### config.mk
export PLATFORM = ihp-sg13g2
export DESIGN_NAME = alu_issue_ctrl
export DESIGN_NICKNAME = d
export VERILOG_FILES = /design/src/rtl/alu_pkg.sv /design/src/rtl/alu_issue_ctrl.sv
export SDC_FILE = /design/constraint.sdc
export NUM_CORES = 1
export LEC_CHECK = 0
export BUFFER_PORTS_ARGS = -buffer_cell sg13g2_buf_2
export CORE_MARGIN = 18
export CORE_UTILIZATION = 51
export CTS_BUF_LIST = sg13g2_buf_16
export DETAILED_ROUTE_END_ITERATION = 8
export PLACE_DENSITY_LB_ADDON = 0.15
export SYNTH_ARGS = -nofsm -noshare
export SYNTH_HDL_FRONTEND = slang
export SYNTH_SLANG_ARGS = --single-unit
### constraint.sdc
create_clock -name clk -period 1.25 [get_ports clk]
set_input_delay 0.25 -clock clk [delete_from_list [all_inputs] [get_ports clk]]
set_output_delay 0.25 -clock clk [all_outputs]
set_load 0.01 [all_outputs]
### src/rtl/alu_pkg.sv
// Shared definitions for the ALU issue stage: operation codes, FSM state
// encoding and the default datapath width of the downstream ALU.
package alu_pkg;

    localparam int ALU_DATA_W = 8;

    typedef enum logic [2:0] {
        OP_ADD  = 3'b000,
        OP_SUB  = 3'b001,
        OP_AND  = 3'b010,
        OP_OR   = 3'b011,
        OP_XOR  = 3'b100,
        OP_SHL  = 3'b101,
        OP_SHR  = 3'b110,
        OP_PASS = 3'b111
    } alu_op_e;

    typedef enum logic [1:0] {
        IDLE = 2'b00,
        EXEC = 2'b01,
        DONE = 2'b10
    } issue_state_e;

endpackage

### src/rtl/alu_issue_ctrl.sv
// Issue stage in front of the 8-bit ALU: registers operands onto the ALU,
// captures its result one cycle later and hands it downstream.
module alu_issue_ctrl
    import alu_pkg::*;
#(
    parameter int DATA_W = ALU_DATA_W,
    parameter int CNT_W  = 16
) (
    input  logic              clk,
    input  logic              rst,
    input  logic              cmd_valid,
    output logic              cmd_ready,
    input  logic [2:0]        cmd_op,
    input  logic [DATA_W-1:0] cmd_a,
    input  logic [DATA_W-1:0] cmd_b,
    input  logic              cmd_use_acc,
    output logic [DATA_W-1:0] alu_a,
    output logic [DATA_W-1:0] alu_b,
    output logic [2:0]        alu_sel,
    input  logic [DATA_W-1:0] alu_out,
    input  logic              alu_zero,
    output logic              res_valid,
    input  logic              res_ready,
    output logic [DATA_W-1:0] res_data,
    output logic              res_zero,
    output logic [DATA_W-1:0] acc,
    output logic [CNT_W-1:0]  op_count
);

    issue_state_e      state_r;
    logic [DATA_W-1:0] alu_a_r;
    logic [DATA_W-1:0] alu_b_r;
    logic [2:0]        alu_sel_r;
    logic              res_valid_r;
    logic [DATA_W-1:0] res_data_r;
    logic              res_zero_r;
    logic [DATA_W-1:0] acc_r;
    logic [CNT_W-1:0]  op_count_r;
    logic              cmd_ready_s;
    logic              cmd_fire_s;
    logic              res_fire_s;

    // Ready depends only on state; in DONE a new command can ride on the result handshake.
    always_comb begin
        cmd_ready_s = 1'b0;
        case (state_r)
            IDLE:    cmd_ready_s = 1'b1;
            EXEC:    cmd_ready_s = 1'b0;
            DONE:    cmd_ready_s = res_ready;
            default: cmd_ready_s = 1'b0;
        endcase
    end

    assign cmd_fire_s = cmd_valid & cmd_ready_s;
    assign res_fire_s = res_valid_r & res_ready;

    // Issue FSM together with operand, result, accumulator and counter registers.
    always_ff @(posedge clk) begin
        if (rst) begin
            state_r     <= IDLE;
            alu_a_r     <= {DATA_W{1'b0}};
            alu_b_r     <= {DATA_W{1'b0}};
            alu_sel_r   <= 3'b000;
            res_valid_r <= 1'b0;
            res_data_r  <= {DATA_W{1'b0}};
            res_zero_r  <= 1'b0;
            acc_r       <= {DATA_W{1'b0}};
            op_count_r  <= {CNT_W{1'b0}};
        end else begin
            if (res_fire_s) begin
                op_count_r <= op_count_r + {{(CNT_W-1){1'b0}}, 1'b1};
            end
            // acc_r still holds the previous result here, so chaining in DONE sees it.
            if (cmd_fire_s) begin
                alu_a_r   <= cmd_use_acc ? acc_r : cmd_a;
                alu_b_r   <= cmd_b;
                alu_sel_r <= cmd_op;
            end
            case (state_r)
                IDLE: begin
                    if (cmd_fire_s) begin
                        state_r <= EXEC;
                    end else begin
                        state_r <= IDLE;
                    end
                end
                EXEC: begin
                    res_data_r  <= alu_out;
                    res_zero_r  <= alu_zero;
                    acc_r       <= alu_out;
                    res_valid_r <= 1'b1;
                    state_r     <= DONE;
                end
                DONE: begin
                    if (res_ready) begin
                        res_valid_r <= 1'b0;
                        state_r     <= cmd_valid ? EXEC : IDLE;
                    end else begin
                        state_r <= DONE;
                    end
                end
                default: begin
                    res_valid_r <= 1'b0;
                    state_r     <= IDLE;
                end
            endcase
        end
    end

    assign cmd_ready = cmd_ready_s;
    assign alu_a     = alu_a_r;
    assign alu_b     = alu_b_r;
    assign alu_sel   = alu_sel_r;
    assign res_valid = res_valid_r;
    assign res_data  = res_data_r;
    assign res_zero  = res_zero_r;
    assign acc       = acc_r;
    assign op_count  = op_count_r;

endmodule

# ---- Word level (Yosys, flattened, before mapping)
# Cells that the tools add are included.
dict set report word_totals {
  inputBits 33
  mem_bits_ro 0
  latch_bits 0
  register_bits 47
  memories 0
  elab_cells 25
  ramBits 0
  output_inout_bits 54
}
dict set report op_classes {
  n_addsub 1
  div 0
  muxes 8
  n_reduce_logical 2
  bitwise 3
  n_lt_le_gt_ge 0
  mul 0
  n_eq_ne 3
  shifts 0
}
# cell n
set op_table {}
lappend op_table {{$add 16x1->16 const B} 1}
lappend op_table {{$mux 8} 1}
lappend op_table {{$pmux 2 s3} 1}
lappend op_table {{$mux 1} 3}
lappend op_table {{$pmux 1 s3} 1}
lappend op_table {{$and 1x1->1} 2}
lappend op_table {{$eq 2x1->1 const B} 1}
lappend op_table {{$eq 2x2->1 const B} 1}
lappend op_table {{$logic_not 2->1} 1}
lappend op_table {{$mux 2} 1}
lappend op_table {{$ne 2x2->1 const B} 1}
lappend op_table {{$pmux 1 s2} 1}
lappend op_table {{$reduce_and 2->1} 1}
lappend op_table {{$not 1->1} 1}

# ---- Logic depth before layout (Yosys ltp)
# Gate-level depths: netlist of run 1.
dict set report logic_depth {
  ltp_word 5
  ltp_mapped 6
  ltp_nobuf 4
}

# ---- Least setup slack after synthesis of run 1
# No wires, ideal clock.
dict set report synth_timing {
  path_type {input port to flip-flop}
  from {input port res_ready}
  to {register op_count_r[12], in the netlist op_count[12]}
  required_time_ps 1124
  path_slack_ps 222
  arrival_time_ps 902
  path_buffers 2
  cell_stages 6
  setup_ps 126
  path_cell_list {and4_1 -> buf_4 -> nand4_1 -> buf_4 -> or3_1 -> a21oi_1}
}
dict set report synth_between {
  elab_chain_cells 1
}
# element line_no
set synth_lines {}
lappend synth_lines {{start, declared} alu_issue_ctrl.sv:23} ;# input logic res_ready,
lappend synth_lines {{$and 1x1->1} alu_issue_ctrl.sv:55} ;# assign res_fire_s = res_valid_r & res_ready;
lappend synth_lines {{end signal, assigned} alu_issue_ctrl.sv:68} ;# op_count_r <= {CNT_W{1'b0}};
lappend synth_lines {{end signal, assigned} alu_issue_ctrl.sv:71} ;# op_count_r <= op_count_r + {{(CNT_W-1){1'b0}}, 1'b1};
lappend synth_lines {{end, declared} alu_issue_ctrl.sv:38} ;# logic [CNT_W-1:0] op_count_r;
# No other way between the ends.
# A chain may end at the register's enable or synchronous reset.

# ---- Worst setup path after layout of run 1
dict set report layout_timing {
  from {register state_r[1]}
  to {register alu_a_r[6], in the netlist alu_a[6]}
}
dict set report layout_between {
  elab_chain_cells 3
  word_cells_on_any_way 4
  classes_between {eq/ne (1); mux (1); bitwise (1); reduce/logical (1)}
}
# element line_no
set layout_lines {}
lappend layout_lines {{start, declared} alu_issue_ctrl.sv:30} ;# issue_state_e state_r;
lappend layout_lines {{start signal, assigned} alu_issue_ctrl.sv:97} ;# state_r <= cmd_valid ? EXEC : IDLE;
lappend layout_lines {{$eq 2x2->1 / $logic_not 2->1 (equally long branches)} alu_issue_ctrl.sv:46} ;# case (state_r)
lappend layout_lines {{$pmux 1 s2 *} alu_issue_ctrl.sv:46}
lappend layout_lines {{$and 1x1->1 *} alu_issue_ctrl.sv:54} ;# assign cmd_fire_s = cmd_valid & cmd_ready_s;
lappend layout_lines {{end signal, assigned} alu_issue_ctrl.sv:61} ;# alu_a_r <= {DATA_W{1'b0}};
lappend layout_lines {{end signal, assigned} alu_issue_ctrl.sv:75} ;# alu_a_r <= cmd_use_acc ? acc_r : cmd_a;
lappend layout_lines {{end, declared} alu_issue_ctrl.sv:31} ;# logic [DATA_W-1:0] alu_a_r;
# Mark *: on every way between the ends. The rest lies on a longest branch, timed or not.

==> metrics.txt, run 1 <==
# TYPE chip_impl_metric gauge
chip_impl_metric{name="seq_area",unit="mm²"} 0.00230
chip_impl_metric{name="detail_route.wl_per_cell",unit="µm"} 21.5
chip_impl_metric{name="place.gp.congestion",unit=""} 0.479
chip_impl_metric{name="avgViaCountPerCell",unit=""} 4.90
chip_impl_metric{name="tightest_slew",unit="ns"} 0.270
chip_impl_metric{name="number_of_sinks_handled_by_clock_tree_synthesis",unit=""} 47
chip_impl_metric{name="cts_max_level",unit=""} 3
chip_impl_metric{name="postSynthRegisterBits",unit=""} 47
chip_impl_metric{name="fp.dieH",unit="µm"} 125
chip_impl_metric{name="cts_hold_buffers",unit=""} 0
chip_impl_metric{name="worst_clock_skew",unit="ns"} 0.00186
chip_impl_metric{name="multi_input_area",unit="mm²"} 0.00155
chip_impl_metric{name="post_synth_mux_area_share",unit=""} 0.0402
chip_impl_metric{name="cts_made_buffers",unit=""} 9
chip_impl_metric{name="clk_pin_slew_worst_paths",unit="ns"} 0.02
chip_impl_metric{name="route.vias.total",unit=""} 1837
chip_impl_info{name="critPathLaunchType",value="register"} 1
chip_impl_metric{name="static-leakage-power",unit="nW"} 166
chip_impl_metric{name="floorplan.core_area",unit="mm²"} 0.00772
chip_impl_metric{name="post-route-drc-count",unit=""} 0
chip_impl_metric{name="start_util",unit=""} 0.526
chip_impl_info{name="timing.hold.worst.start",value="alu_out[3]"} 1
chip_impl_metric{name="grt-ovfl-total",unit=""} 0
chip_impl_metric{name="post-cts-setup-buffers",unit=""} 0
chip_impl_metric{name="cts.path.max_buffers",unit=""} 2
chip_impl_info{name="outcome",value="finished clean"} 1
chip_impl_metric{name="well_tap_count",unit=""} 0
chip_impl_metric{name="clock_latency",unit="ns"} 0.16
chip_impl_info{name="critical_path.endpoint_type",value="register"} 1
chip_impl_info{name="clock_tree_from_tritoncts",value="done"} 1
chip_impl_metric{name="totalNegativeSetupSlack",unit="ns"} 0
chip_impl_metric{name="netlist_instances",unit=""} 236
chip_impl_metric{name="worstHoldPathCells",unit=""} 3
chip_impl_info{name="r2r-end",value="alu_a[6]$_SDFFE_PP0P_"} 1
chip_impl_metric{name="first_global_vias",unit=""} 1909
chip_impl_metric{name="r2r_setup_slack",unit="ns"} 0.12
chip_impl_metric{name="floorplan.io_pins",unit=""} 87
chip_impl_info{name="worst_min_delay_path_endpoint",value="acc[3]$_SDFFE_PP0P_"} 1
chip_impl_metric{name="yosysUniqueCellTypes",unit=""} 25
chip_impl_metric{name="yosysSeqAreaShare",unit=""} 0.567
chip_impl_metric{name="achievable-frequency",unit="MHz"} 886
chip_impl_metric{name="synth.avg_cell_area",unit="µm²"} 17.2
chip_impl_metric{name="pin_count_of_the_biggest_net_entering_global_routing",unit=""} 9
chip_impl_metric{name="cts.repair.resized",unit=""} 0
chip_impl_metric{name="timing.max_slew.rel_slack",unit=""} 0.893
chip_impl_metric{name="maxSlewViolCount",unit=""} 0
chip_impl_info{name="most-common-layout-cells",value="sg13g2_buf_2 (86), sg13g2_dfrbpq_1 (47), sg13g2_tiehi (47), sg13g2_nand2_1 (46), sg13g2_nor2_1 (29)"} 1
chip_impl_info{name="path_class",value="register to register"} 1
chip_impl_metric{name="portBuffers",unit=""} 86
chip_impl_metric{name="finalHoldViolations",unit=""} 0
chip_impl_metric{name="power-per-cell-area",unit="mW/mm²"} 700
chip_impl_metric{name="std_cell_rows",unit=""} 23
chip_impl_metric{name="worst-endpoint-required",unit="ns"} 1.27
chip_impl_metric{name="worst_r2r_path_depth",unit=""} 5
chip_impl_metric{name="synth_simple_gate_area_frac",unit=""} 0.236
chip_impl_metric{name="finalWirelength",unit="mm"} 8.08
chip_impl_metric{name="final_net_count",unit=""} 409
chip_impl_metric{name="ir_drop",unit="mV"} 19.4
chip_impl_metric{name="fanout_violations",unit=""} 0
chip_impl_metric{name="min_period_over_period",unit=""} 0.903
chip_impl_info{name="ys_dominant_reg_cell",value="sg13g2_dfrbpq_1"} 1
chip_impl_metric{name="final_cell_area",unit="mm²"} 0.00554
chip_impl_info{name="worstHoldPathType",value="input port to register"} 1
chip_impl_metric{name="postRouteAntennaNets",unit=""} 0
chip_impl_metric{name="count_of_antenna_diodes_in_the_layout",unit=""} 0
chip_impl_metric{name="cp_max_fo",unit=""} 8
chip_impl_metric{name="post-route-min-period",unit="ns"} 1.13
chip_impl_metric{name="wire_length_of_the_first_global_routing_pass",unit="mm"} 12.3
chip_impl_metric{name="drive_gt1_frac",unit=""} 0.259
chip_impl_metric{name="dieArea",unit="mm²"} 0.0157
chip_impl_info{name="rr_startpoint",value="state_r[1]$_SDFF_PP0_"} 1
chip_impl_metric{name="drt_pass1_iterations",unit=""} 4
chip_impl_metric{name="hpwl",unit="mm"} 6.45
chip_impl_info{name="largest_family_of_logic_cells_by_synthesized_area",value="simple AND/OR/NAND/NOR gates"} 1
chip_impl_metric{name="layout.filler_cells",unit=""} 394
chip_impl_metric{name="setup_viol_count_final",unit=""} 0
chip_impl_metric{name="post_synth_top_area_share",unit=""} 0.567
chip_impl_metric{name="synthesis.yosys.warnings",unit=""} 1
chip_impl_metric{name="synth_compound_gate_area_share",unit=""} 0.0738
chip_impl_metric{name="area_growth_syn_to_layout",unit="%"} 36.6
chip_impl_metric{name="die_x",unit="µm"} 125
chip_impl_info{name="synth_area_leader_cell",value="sg13g2_dfrbpq_1"} 1
chip_impl_metric{name="maxCapViolCount",unit=""} 0
chip_impl_metric{name="grtUsageTotal",unit=""} 0.0722
chip_impl_info{name="buffer_type_at_the_clock_tree_root",value="sg13g2_buf_16"} 1
chip_impl_metric{name="antenna_found_initial",unit=""} 0
chip_impl_metric{name="post_synth_xor_area_fraction",unit=""} 0.0322
chip_impl_info{name="synth_area_leaders",value="sg13g2_dfrbpq_1 (57%), sg13g2_nand2_1 (8.2%), sg13g2_a21oi_1 (6.0%), sg13g2_nor2_1 (5.2%), sg13g2_mux2_1 (4.0%)"} 1
chip_impl_metric{name="syn-cell-area",unit="mm²"} 0.00406
chip_impl_info{name="layout_commonest_cell",value="sg13g2_buf_2"} 1
chip_impl_metric{name="first_iter_violations",unit=""} 90
chip_impl_metric{name="cp_data_arrival_time",unit="ns"} 1.15
chip_impl_metric{name="postPlaceCellArea",unit="mm²"} 0.00513
chip_impl_info{name="grt_setup_unrepaired",value="no"} 1
routing by layer:
metal   vias up  global-route usage  wire [µm]
Metal1     1050                   -          -
Metal2      771               0.195       4710
Metal3       14               0.105       3300
Metal4        2                   0         57
Metal5        -                   0          5
Yosys cell counts (3+ instances only):
| cell | number |
|---|---|
| sg13g2_nand2_1 | 46 |
| sg13g2_o21ai_1 | 6 |
| sg13g2_a21oi_1 | 27 |
| sg13g2_nor2b_1 | 4 |
| sg13g2_mux2_1 | 9 |
| sg13g2_xor2_1 | 6 |
| sg13g2_or3_1 | 7 |
| sg13g2_nand3_1 | 5 |
| sg13g2_dfrbpq_1 | 47 |
| sg13g2_nand4_1 | 6 |
| sg13g2_buf_2 | 3 |
| sg13g2_nor3_1 | 9 |
| sg13g2_buf_1 | 15 |
| sg13g2_xnor2_1 | 3 |
| sg13g2_nor2_1 | 29 |
cell families after synthesis:
group,Yosys count
multiplexers,9
buffers and inverters,23
AND/OR/NAND/NOR,114
other,1
XOR/XNOR,9
AO/OA/AOI/OAI,33
flip-flops,47
sequential cells by signal, summed over array words and instances, names as in the netlist:
signal	count
acc	8
alu_a	8
alu_b	8
alu_sel	3
op_count	16
res_valid	1
res_zero	1
state_r	2
area by class of cell:
type	count	share of cell area
clock buffers	9	0.0736
clock inverters	1	0.000982
inverters	2	0.00196
multi-input cells	165	0.279
flip-flops and latches	47	0.415
tie cells	47	0.0615
repair buffers	104	0.167
critical path, cell delays in order (launching register included):
cell and delay [ns]:
sg13g2_dfrbpq_1 0.21, sg13g2_nor2b_1 0.19, sg13g2_or3_1 0.22, sg13g2_buf_1 0.20, sg13g2_nor2_1 0.07, sg13g2_nor3_1 0.10
stage by stage:
| step | hold WS [ns] | util | total power, mW | worst slack, ns | cells |
|---|---|---|---|---|---|
| floorplan | 0.301 | - | 2.29 | 0.222 | 282 |
| global placement | 0.284 | 0.665 | 2.40 | 0.0675 | 365 |
| detailed placement | 0.291 | 0.665 | 2.41 | 0.0397 | 365 |
| CTS | 0.244 | 0.718 | 3.91 | 0.118 | 375 |
| global route | 0.247 | 0.718 | 3.99 | 0.00978 | 375 |
| finish | 0.259 | 0.718 | 3.88 | 0.122 | 375 |
report_power, final:
part           internal (mW)  switching (mW)
Clock                   1.05           0.445
Sequential              2.12          0.0263
Combinational          0.116           0.133
Total                   3.28           0.604
how the worst max path moves through the flow:
stage                          startpoint                   endpoint  depth (start not counted)
detailed placement              res_ready  op_count[10]$_SDFFE_PP0P_                          6
global route        state_r[1]$_SDFF_PP0_      alu_a[6]$_SDFFE_PP0P_                          5
global placement                res_ready  op_count[10]$_SDFFE_PP0P_                          6
CTS                 state_r[1]$_SDFF_PP0_      alu_a[6]$_SDFFE_PP0P_                          5
finish              state_r[1]$_SDFF_PP0_      alu_a[6]$_SDFFE_PP0P_                          5
floorplan                       res_ready  op_count[12]$_SDFFE_PP0P_                          6
No activity file was read; power rests on OpenSTA's default activity.
==> run 2: changes to the inputs <==
Settings changed: ABC_AREA set to 1, CORE_MARGIN 18 to unset, CORE_UTILIZATION 51 to 50.
==> run 2 against run 1 <==
  * The flow now finishes with violations (negative setup slack)
  * Hold slack worse by 0.0036 ns
  * Via count up 5.8%
  * Sequential power about the same
  * Clock skew about the same
  * Synthesized cell count fell by 0.85%
  * Largest power group unchanged
  * Worst setup slack worse by 0.20 ns
  * Critical path type unchanged
  * Clock power hardly changed
  * Sequential share of layout area decreased by 0.63 points
  * Wire length is 0.46% higher
  * Die area shrank 4.1%
==> metrics.txt, run 2 <==
# TYPE chip_impl_metric gauge
chip_impl_info{name="path_class",value="register to register"} 1
chip_impl_metric{name="netlist_instances",unit=""} 234
chip_impl_info{name="grt.busiest_layer",value="Metal2"} 1
chip_impl_info{name="synth_area_leaders",value="sg13g2_dfrbpq_1 (60%), sg13g2_a21oi_1 (8.7%), sg13g2_o21ai_1 (7.3%), sg13g2_inv_1 (5.2%), sg13g2_nor3_1 (3.3%)"} 1
chip_impl_info{name="ys_dominant_reg_cell",value="sg13g2_dfrbpq_1"} 1
chip_impl_info{name="critical_path.cell_chain",value="nand2_2 > nor2_2 > nand4_1 > buf_2 > nor3_2 > nand4_1 > buf_2 > nor3_2 > nand3_1 > nand2b_2 > nor2b_2"} 1
chip_impl_metric{name="synth_compound_gate_area_share",unit=""} 0.165
chip_impl_metric{name="cts.path.max_buffers",unit=""} 2
chip_impl_metric{name="worst_path_bufs_invs",unit=""} 2
chip_impl_metric{name="fin_worst_setup_slack",unit="ns"} -0.0787
chip_impl_info{name="synthTopCellsByCount",value="sg13g2_dfrbpq_1 (47), sg13g2_a21oi_1 (37), sg13g2_inv_1 (37)"} 1
chip_impl_metric{name="post-route-drc-count",unit=""} 0
chip_impl_metric{name="netSwitchingPower",unit="µW"} 623
chip_impl_metric{name="first_global_vias",unit=""} 1986
chip_impl_metric{name="start_util",unit=""} 0.531
chip_impl_metric{name="antenna_found_initial",unit=""} 0
chip_impl_info{name="critPathLaunchType",value="register"} 1
chip_impl_metric{name="post_synth_mux_area_share",unit=""} 0
chip_impl_metric{name="p_int",unit="mW"} 3.30
chip_impl_metric{name="grt-ovfl-total",unit=""} 0
chip_impl_metric{name="place.gp.congestion",unit=""} 0.528
chip_impl_metric{name="timing.max_slew.rel_slack",unit=""} 0.861
chip_impl_metric{name="drt_pass1_iterations",unit=""} 4
chip_impl_metric{name="std_cell_rows",unit=""} 22
chip_impl_metric{name="synthesis.yosys.warnings",unit=""} 1
chip_impl_metric{name="synth.avg_cell_area",unit="µm²"} 16.4
chip_impl_metric{name="postSynthRegisterBits",unit=""} 47
chip_impl_info{name="most-common-layout-cells",value="sg13g2_buf_2 (93), sg13g2_tiehi (47), sg13g2_dfrbpq_1 (45), sg13g2_buf_1 (39), sg13g2_inv_1 (38)"} 1
chip_impl_metric{name="cp_data_arrival_time",unit="ns"} 1.37
chip_impl_metric{name="worst_r2r_path_depth",unit=""} 11
chip_impl_info{name="violations",value="negative setup slack"} 1
chip_impl_metric{name="cpPeakStageDelay",unit="ns"} 0.18
chip_impl_metric{name="setup_viol_count_final",unit=""} 4
chip_impl_metric{name="fin_worst_hold_slack",unit="ns"} 0.255
chip_impl_info{name="buffer_type_at_the_clock_tree_root",value="sg13g2_buf_16"} 1
chip_impl_metric{name="die_x",unit="µm"} 123
chip_impl_metric{name="syn-cell-area",unit="mm²"} 0.00384
chip_impl_metric{name="floorplan.io_pins",unit=""} 87
chip_impl_metric{name="post-route-min-period",unit="ns"} 1.33
chip_impl_metric{name="avgViaCountPerCell",unit=""} 4.79
chip_impl_metric{name="yosysUniqueCellTypes",unit=""} 18
chip_impl_info{name="layout_commonest_cell",value="sg13g2_buf_2"} 1
chip_impl_info{name="timing.critical_path.to",value="op_count[15]$_SDFFE_PP0P_"} 1
chip_impl_metric{name="count_of_antenna_diodes_in_the_layout",unit=""} 0
chip_impl_metric{name="static-leakage-power",unit="nW"} 142
chip_impl_metric{name="final_net_count",unit=""} 440
chip_impl_metric{name="floorplan.core_area",unit="mm²"} 0.00722
chip_impl_info{name="r2r-end",value="op_count[15]$_SDFFE_PP0P_"} 1
chip_impl_metric{name="cts_made_buffers",unit=""} 9
chip_impl_metric{name="tightest_slew",unit="ns"} 0.349
chip_impl_info{name="timing.hold.worst.start",value="alu_out[6]"} 1
chip_impl_metric{name="cp_max_fo",unit=""} 4
chip_impl_metric{name="maxCapViolCount",unit=""} 0
chip_impl_metric{name="drt-metal2-wl",unit="mm"} 4.55
chip_impl_metric{name="clock_latency",unit="ns"} 0.16
chip_impl_metric{name="maxSlewViolCount",unit=""} 0
chip_impl_metric{name="first_iter_violations",unit=""} 64
chip_impl_metric{name="p_comb_frac",unit=""} 0.070
chip_impl_metric{name="post_synth_xor_area_fraction",unit=""} 0
chip_impl_info{name="critical_path.endpoint_type",value="register"} 1
chip_impl_metric{name="r2r_setup_slack",unit="ns"} -0.08
chip_impl_metric{name="crit_cells",unit=""} 11
chip_impl_metric{name="post-route-util",unit=""} 0.781
chip_impl_metric{name="portBuffers",unit=""} 86
chip_impl_metric{name="post_synth_top_area_share",unit=""} 0.600
chip_impl_metric{name="achievable-frequency",unit="MHz"} 753
chip_impl_metric{name="min_period_over_period",unit=""} 1.06
chip_impl_metric{name="metal2_usage",unit=""} 0.193
chip_impl_info{name="largest_family_of_logic_cells_by_synthesized_area",value="compound AO/OA/AOI/OAI gates"} 1
chip_impl_metric{name="use_metal4",unit=""} 0
chip_impl_metric{name="number_of_sinks_handled_by_clock_tree_synthesis",unit=""} 47
chip_impl_metric{name="clk_pin_slew_worst_paths",unit="ns"} 0.02
chip_impl_info{name="synth_area_leader_cell",value="sg13g2_dfrbpq_1"} 1
chip_impl_metric{name="power-per-cell-area",unit="mW/mm²"} 696
chip_impl_info{name="rr_startpoint",value="res_valid$_SDFFE_PP0P_"} 1
chip_impl_info{name="critical_path_s_top_delay_family",value="simple AND/OR/NAND/NOR gates"} 1
chip_impl_metric{name="fp.dieH",unit="µm"} 123
chip_impl_info{name="grt_setup_unrepaired",value="yes"} 1
chip_impl_metric{name="worst-endpoint-required",unit="ns"} 1.29
chip_impl_info{name="worstHoldPathType",value="input port to register"} 1
chip_impl_metric{name="clkPwrFrac",unit=""} 0.378
chip_impl_metric{name="route.metal4.wl",unit="µm"} 123
chip_impl_metric{name="cts_max_level",unit=""} 3
chip_impl_metric{name="cts_hold_buffers",unit=""} 0
chip_impl_metric{name="postPlaceCellArea",unit="mm²"} 0.00507
chip_impl_info{name="worst_path_max_delay_cell",value="sg13g2_dfrbpq_1"} 1
chip_impl_metric{name="drive_gt1_frac",unit=""} 0.298
chip_impl_metric{name="hpwl",unit="mm"} 6.41
chip_impl_info{name="most_numerous_cell_in_the_yosys_netlist",value="sg13g2_dfrbpq_1"} 1
chip_impl_metric{name="synth_simple_gate_area_frac",unit=""} 0.149
chip_impl_info{name="worst_setup_path_start",value="res_valid$_SDFFE_PP0P_"} 1
chip_impl_metric{name="route.vias.total",unit=""} 1943
chip_impl_metric{name="global_route.usage.metal3",unit=""} 0.111
chip_impl_metric{name="largest_reg_flops",unit=""} 16
chip_impl_metric{name="routed-wl-metal3",unit="mm"} 3.45
chip_impl_metric{name="finalHoldViolations",unit=""} 0
chip_impl_metric{name="power_frac_seq",unit=""} 0.552
chip_impl_metric{name="final_cell_area",unit="mm²"} 0.00564
chip_impl_metric{name="grtUsageTotal",unit=""} 0.0734
chip_impl_metric{name="well_tap_count",unit=""} 0
chip_impl_metric{name="finalWirelength",unit="mm"} 8.11
chip_impl_metric{name="postRouteAntennaNets",unit=""} 0
chip_impl_metric{name="pin_count_of_the_biggest_net_entering_global_routing",unit=""} 9
chip_impl_info{name="outcome",value="finished with violations"} 1
chip_impl_metric{name="wire_length_of_the_first_global_routing_pass",unit="mm"} 12.4
chip_impl_metric{name="area_growth_syn_to_layout",unit="%"} 47.0
chip_impl_metric{name="worst_clock_skew",unit="ns"} 0.00204
chip_impl_metric{name="switching_part_of_the_total",unit=""} 0.159
chip_impl_metric{name="detail_route.wl_per_cell",unit="µm"} 20.0
chip_impl_metric{name="yosysSeqAreaShare",unit=""} 0.600
chip_impl_info{name="clock_tree_from_tritoncts",value="done"} 1
chip_impl_metric{name="ir_drop",unit="mV"} 6.13
chip_impl_metric{name="dieArea",unit="mm²"} 0.0150
chip_impl_metric{name="fanout_violations",unit=""} 0
[run 2: cell types whose count changed in the layout (fill, tap and decap cells not counted), sizes merged, moves of 4 or more]
cell,delta
nand3,-4
nor3,+6
nor2b,+8
nor2,-9
buf,+29
a21oi,+10
mux2,-9
inv,+35
nand2,-36
or3,-7
o21ai,+25
xor2,-6
[run 2: final cells by class]
type	instances	area [µm²]
clock buffers	9	408
clock inverters	1	5.44
fillers	308	1590
inverters	37	201
multi-input cells	132	1240
flip-flops and latches	47	2310
tie cells	47	341
repair buffers	133	1140
[run 2: power by group through the flow]
stage               Clock (mW)  Combinational [mW]  Sequential [mW]
floorplan                    0               0.116             2.19
global placement             0               0.267             2.18
detailed placement           0               0.272             2.18
CTS                       1.50               0.278             2.17
global route              1.55               0.309             2.17
finish                    1.48               0.276             2.17
[run 2: repair_timing]
action,in CTS,in global routing
gates cloned,0,0
endpoints found under the setup margin,4,7
pin swaps,2,5
setup buffers,9,11
gates resized for setup,0,10
[run 2: worst min-delay path by stage]
stage	cells past startpoint	slack (ns)	to
5_1_grt	3	0.25	acc[6]$_SDFFE_PP0P_
6_report	3	0.26	acc[6]$_SDFFE_PP0P_
3_3_place_gp	2	0.28	alu_b[0]$_SDFFE_PP0P_
4_1_cts	3	0.25	acc[3]$_SDFFE_PP0P_
2_1_floorplan	1	0.27	res_valid$_SDFFE_PP0P_
3_5_place_dp	2	0.28	alu_sel[2]$_SDFFE_PP0P_
[run 2: cells by family (layout without fill, tap and decap cells)]
kind of cell | count (synthesis) | after routing
AOI/OAI and AO/OA | 69 | 69
DFF | 47 | 47
other | 1 | 47
and+or+nand+nor | 63 | 63
buffers and inverters | 54 | 180
[run 2: worst reg2reg max path, stage delays in order, from the launching register on]
cell and delay (ns):
sg13g2_dfrbpq_1 0.18, sg13g2_nand2_2 0.06, sg13g2_nor2_2 0.07, sg13g2_nand4_1 0.10
sg13g2_buf_2 0.11, sg13g2_nor3_2 0.08, sg13g2_nand4_1 0.10, sg13g2_buf_2 0.11
sg13g2_nor3_2 0.12, sg13g2_nand3_1 0.14, sg13g2_nand2b_2 0.05, sg13g2_nor2b_2 0.09
[run 2: routing by layer]
metal / up-vias / share of wire
Metal5: - / 0
Metal4: 0 / 0.015
Metal3: 30 / 0.42
Metal2: 818 / 0.56
Metal1: 1095 / -
[run 2: metrics by stage]
step / setup WS (ns) / power [mW] / std cells / setup TNS [ns]
2_1_floorplan: -0.133 / 2.31 / 280 / -0.348
3_3_place_gp: -0.170 / 2.44 / 381 / -0.593
3_5_place_dp: -0.197 / 2.45 / 381 / -0.793
6_report: -0.0787 / 3.93 / 406 / -0.207
4_1_cts: -0.0641 / 3.95 / 400 / -0.183
5_1_grt: -0.158 / 4.03 / 406 / -0.817
==> run 3: changes to the inputs <==
Settings changed: ABC_AREA 1 to 0, CORE_MARGIN set to 20, CORE_UTILIZATION 50 to 51, CTS_CLUSTER_DIAMETER set to 30.
==> run 3 against run 2 <==
  * The flow now finishes without violations
  * Clock power is essentially flat
  * Fmax grew 24%
  * Wire length grew 3.7%
  * Core utilization shrank 3.0 points
  * First-iteration DRC count grew 44%
  * Non-clock buffer count shrank 30
  * Critical path type unchanged
  * Combinational power shrank 9.8%
  * Power shrank 1.4%
==> metrics.txt, run 3 (synthesis results as in run 1) <==
# TYPE chip_impl_metric gauge
chip_impl_metric{name="post-route-min-period",unit="ns"} 1.07
chip_impl_metric{name="fanout_violations",unit=""} 0
chip_impl_metric{name="cts_hold_buffers",unit=""} 0
chip_impl_metric{name="fp.dieH",unit="µm"} 129
chip_impl_metric{name="drive_gt1_frac",unit=""} 0.262
chip_impl_metric{name="start_util",unit=""} 0.550
chip_impl_metric{name="pin_count_of_the_biggest_net_entering_global_routing",unit=""} 9
chip_impl_metric{name="portBuffers",unit=""} 86
chip_impl_info{name="r2r-end",value="op_count[15]$_SDFFE_PP0P_"} 1
chip_impl_metric{name="final_net_count",unit=""} 408
chip_impl_info{name="most-common-layout-cells",value="sg13g2_buf_2 (87), sg13g2_dfrbpq_1 (47), sg13g2_tiehi (47), sg13g2_nand2_1 (46), sg13g2_nor2_1 (29)"} 1
chip_impl_metric{name="cts_made_buffers",unit=""} 9
chip_impl_metric{name="worst_clock_skew",unit="ns"} 0.00140
chip_impl_metric{name="clkPwrFrac",unit=""} 0.382
chip_impl_metric{name="avgViaCountPerCell",unit=""} 4.98
chip_impl_metric{name="timing.max_slew.rel_slack",unit=""} 0.909
chip_impl_metric{name="p_comb_frac",unit=""} 0.064
chip_impl_metric{name="p_int",unit="mW"} 3.28
chip_impl_metric{name="totalNegativeSetupSlack",unit="ns"} 0
chip_impl_metric{name="dieArea",unit="mm²"} 0.0167
chip_impl_metric{name="netSwitchingPower",unit="µW"} 593
chip_impl_metric{name="power_frac_seq",unit=""} 0.554
chip_impl_metric{name="cts.repair.resized",unit=""} 0
chip_impl_metric{name="achievable-frequency",unit="MHz"} 936
chip_impl_metric{name="fin_worst_hold_slack",unit="ns"} 0.236
chip_impl_metric{name="post-cts-setup-buffers",unit=""} 0
chip_impl_metric{name="maxSlewViolCount",unit=""} 0
chip_impl_metric{name="tightest_slew",unit="ns"} 0.229
chip_impl_metric{name="clk_pin_slew_worst_paths",unit="ns"} 0.02
chip_impl_info{name="worstHoldPathType",value="input port to register"} 1
chip_impl_info{name="buffer_type_at_the_clock_tree_root",value="sg13g2_buf_16"} 1
chip_impl_info{name="critPathLaunchType",value="register"} 1
chip_impl_metric{name="floorplan.io_pins",unit=""} 87
chip_impl_info{name="layout_commonest_cell",value="sg13g2_buf_2"} 1
chip_impl_metric{name="r2r_setup_slack",unit="ns"} 0.18
chip_impl_metric{name="seq_area",unit="mm²"} 0.00230
chip_impl_metric{name="switching_part_of_the_total",unit=""} 0.153
chip_impl_metric{name="static-leakage-power",unit="nW"} 152
chip_impl_metric{name="worst_r2r_path_depth",unit=""} 4
chip_impl_metric{name="clock_latency",unit="ns"} 0.16
chip_impl_metric{name="area_growth_syn_to_layout",unit="%"} 36.5
chip_impl_metric{name="route.vias.total",unit=""} 1862
chip_impl_info{name="rr_startpoint",value="op_count[6]$_SDFFE_PP0P_"} 1
chip_impl_metric{name="first_iter_violations",unit=""} 92
chip_impl_metric{name="power-per-cell-area",unit="mW/mm²"} 699
chip_impl_info{name="clock_tree_from_tritoncts",value="done"} 1
chip_impl_metric{name="post-route-drc-count",unit=""} 0
chip_impl_metric{name="die_x",unit="µm"} 129
chip_impl_metric{name="std_cell_rows",unit=""} 22
chip_impl_metric{name="cp_max_fo",unit=""} 6
chip_impl_metric{name="ir_drop",unit="mV"} 17.1
chip_impl_metric{name="grt-ovfl-total",unit=""} 0
chip_impl_metric{name="wire_length_of_the_first_global_routing_pass",unit="mm"} 12.7
chip_impl_metric{name="cp_data_arrival_time",unit="ns"} 1.11
chip_impl_metric{name="p_total",unit="mW"} 3.87
chip_impl_metric{name="finalHoldViolations",unit=""} 0
chip_impl_metric{name="count_of_antenna_diodes_in_the_layout",unit=""} 0
chip_impl_metric{name="number_of_sinks_handled_by_clock_tree_synthesis",unit=""} 47
chip_impl_metric{name="maxCapViolCount",unit=""} 0
chip_impl_metric{name="final_cell_area",unit="mm²"} 0.00554
chip_impl_metric{name="setup_viol_count_final",unit=""} 0
chip_impl_metric{name="multi_input_area",unit="mm²"} 0.00155
chip_impl_metric{name="well_tap_count",unit=""} 0
chip_impl_info{name="outcome",value="finished clean"} 1
chip_impl_metric{name="worst-endpoint-required",unit="ns"} 1.29
chip_impl_info{name="path_class",value="register to register"} 1
chip_impl_metric{name="first_global_vias",unit=""} 1909
chip_impl_metric{name="postRouteAntennaNets",unit=""} 0
chip_impl_info{name="critical_path.endpoint_type",value="register"} 1
chip_impl_metric{name="postPlaceCellArea",unit="mm²"} 0.00513
chip_impl_metric{name="largest_reg_flops",unit=""} 16
chip_impl_metric{name="place.gp.congestion",unit=""} 0.503
chip_impl_metric{name="min_period_over_period",unit=""} 0.855
chip_impl_metric{name="detail_route.wl_per_cell",unit="µm"} 22.5
chip_impl_metric{name="floorplan.core_area",unit="mm²"} 0.00738
chip_impl_metric{name="finalWirelength",unit="mm"} 8.42
chip_impl_metric{name="hpwl",unit="mm"} 6.90
chip_impl_metric{name="grtUsageTotal",unit=""} 0.0706
chip_impl_info{name="worst_setup_path_start",value="op_count[6]$_SDFFE_PP0P_"} 1
chip_impl_metric{name="cts_max_level",unit=""} 3
chip_impl_metric{name="antenna_found_initial",unit=""} 0
chip_impl_info{name="grt_setup_unrepaired",value="no"} 1
chip_impl_metric{name="layout.filler_cells",unit=""} 319
chip_impl_metric{name="drt_pass1_iterations",unit=""} 4
chip_impl_metric{name="cts.path.max_buffers",unit=""} 2
chip_impl_info{name="timing.critical_path.to",value="op_count[15]$_SDFFE_PP0P_"} 1
run 3: cell types whose count changed in the layout (fill, tap and decap cells not counted), sizes merged, moves of 7 or more:
cell   delta
nand2    +36
inv      -35
buf      -30
o21ai    -25
a21oi    -10
mux2      +9
nor2      +9
nor2b     -8
or3       +7
run 3: metrics by stage:
stage	setup WS [ns]	util	instances
2_1_floorplan	0.222	-	282
3_3_place_gp	0.127	0.694	364
3_5_place_dp	0.0999	0.694	364
4_1_cts	0.140	0.750	374
5_1_grt	0.0870	0.750	374
6_report	0.182	0.750	374
run 3: worst min path at each step:
stage / from / to / slack [ns] / cells after the start
5_1_grt: rst / acc[5]$_SDFFE_PP0P_ / 0.24 / 2
3_3_place_gp: res_zero$_SDFFE_PP0P_ / res_zero$_SDFFE_PP0P_ / 0.28 / 2
3_5_place_dp: alu_b[7]$_SDFFE_PP0P_ / alu_b[7]$_SDFFE_PP0P_ / 0.29 / 2
4_1_cts: rst / acc[3]$_SDFFE_PP0P_ / 0.23 / 2
6_report: rst / acc[3]$_SDFFE_PP0P_ / 0.24 / 2
2_1_floorplan: state_r[1]$_SDFF_PP0_ / state_r[1]$_SDFF_PP0_ / 0.30 / 2
run 3: cell type report:
cell class,instances,area share
clock buffers,9,0.0737
clock inverters,1,0.000983
inverters,2,0.00197
multi-input cells,165,0.280
flip-flops and latches,47,0.416
tie cells,47,0.0616
repair buffers,103,0.166
run 3: power by group through the flow:
stage / Combinational [mW] / Clock (mW) / Sequential (mW)
after global placement: 0.243 / 0 / 2.16
after floorplan: 0.123 / 0 / 2.16
final: 0.249 / 1.48 / 2.14
after CTS: 0.250 / 1.50 / 2.14
after detailed placement: 0.247 / 0 / 2.16
after global routing: 0.278 / 1.55 / 2.15
run 3: metal layers:
layer,vias up,global-route usage,wire [µm]
Metal3,24,0.0979,3240
Metal5,-,0,14
Metal4,2,0.00172,119
Metal2,790,0.195,5040
Metal1,1046,-,-
run 3: critical path, stage by stage (launching register included):
cell	delay, ns
sg13g2_dfrbpq_1	0.25
sg13g2_nand4_1	0.16
sg13g2_nor4_1	0.25
sg13g2_nand2_1	0.13
sg13g2_mux2_1	0.15
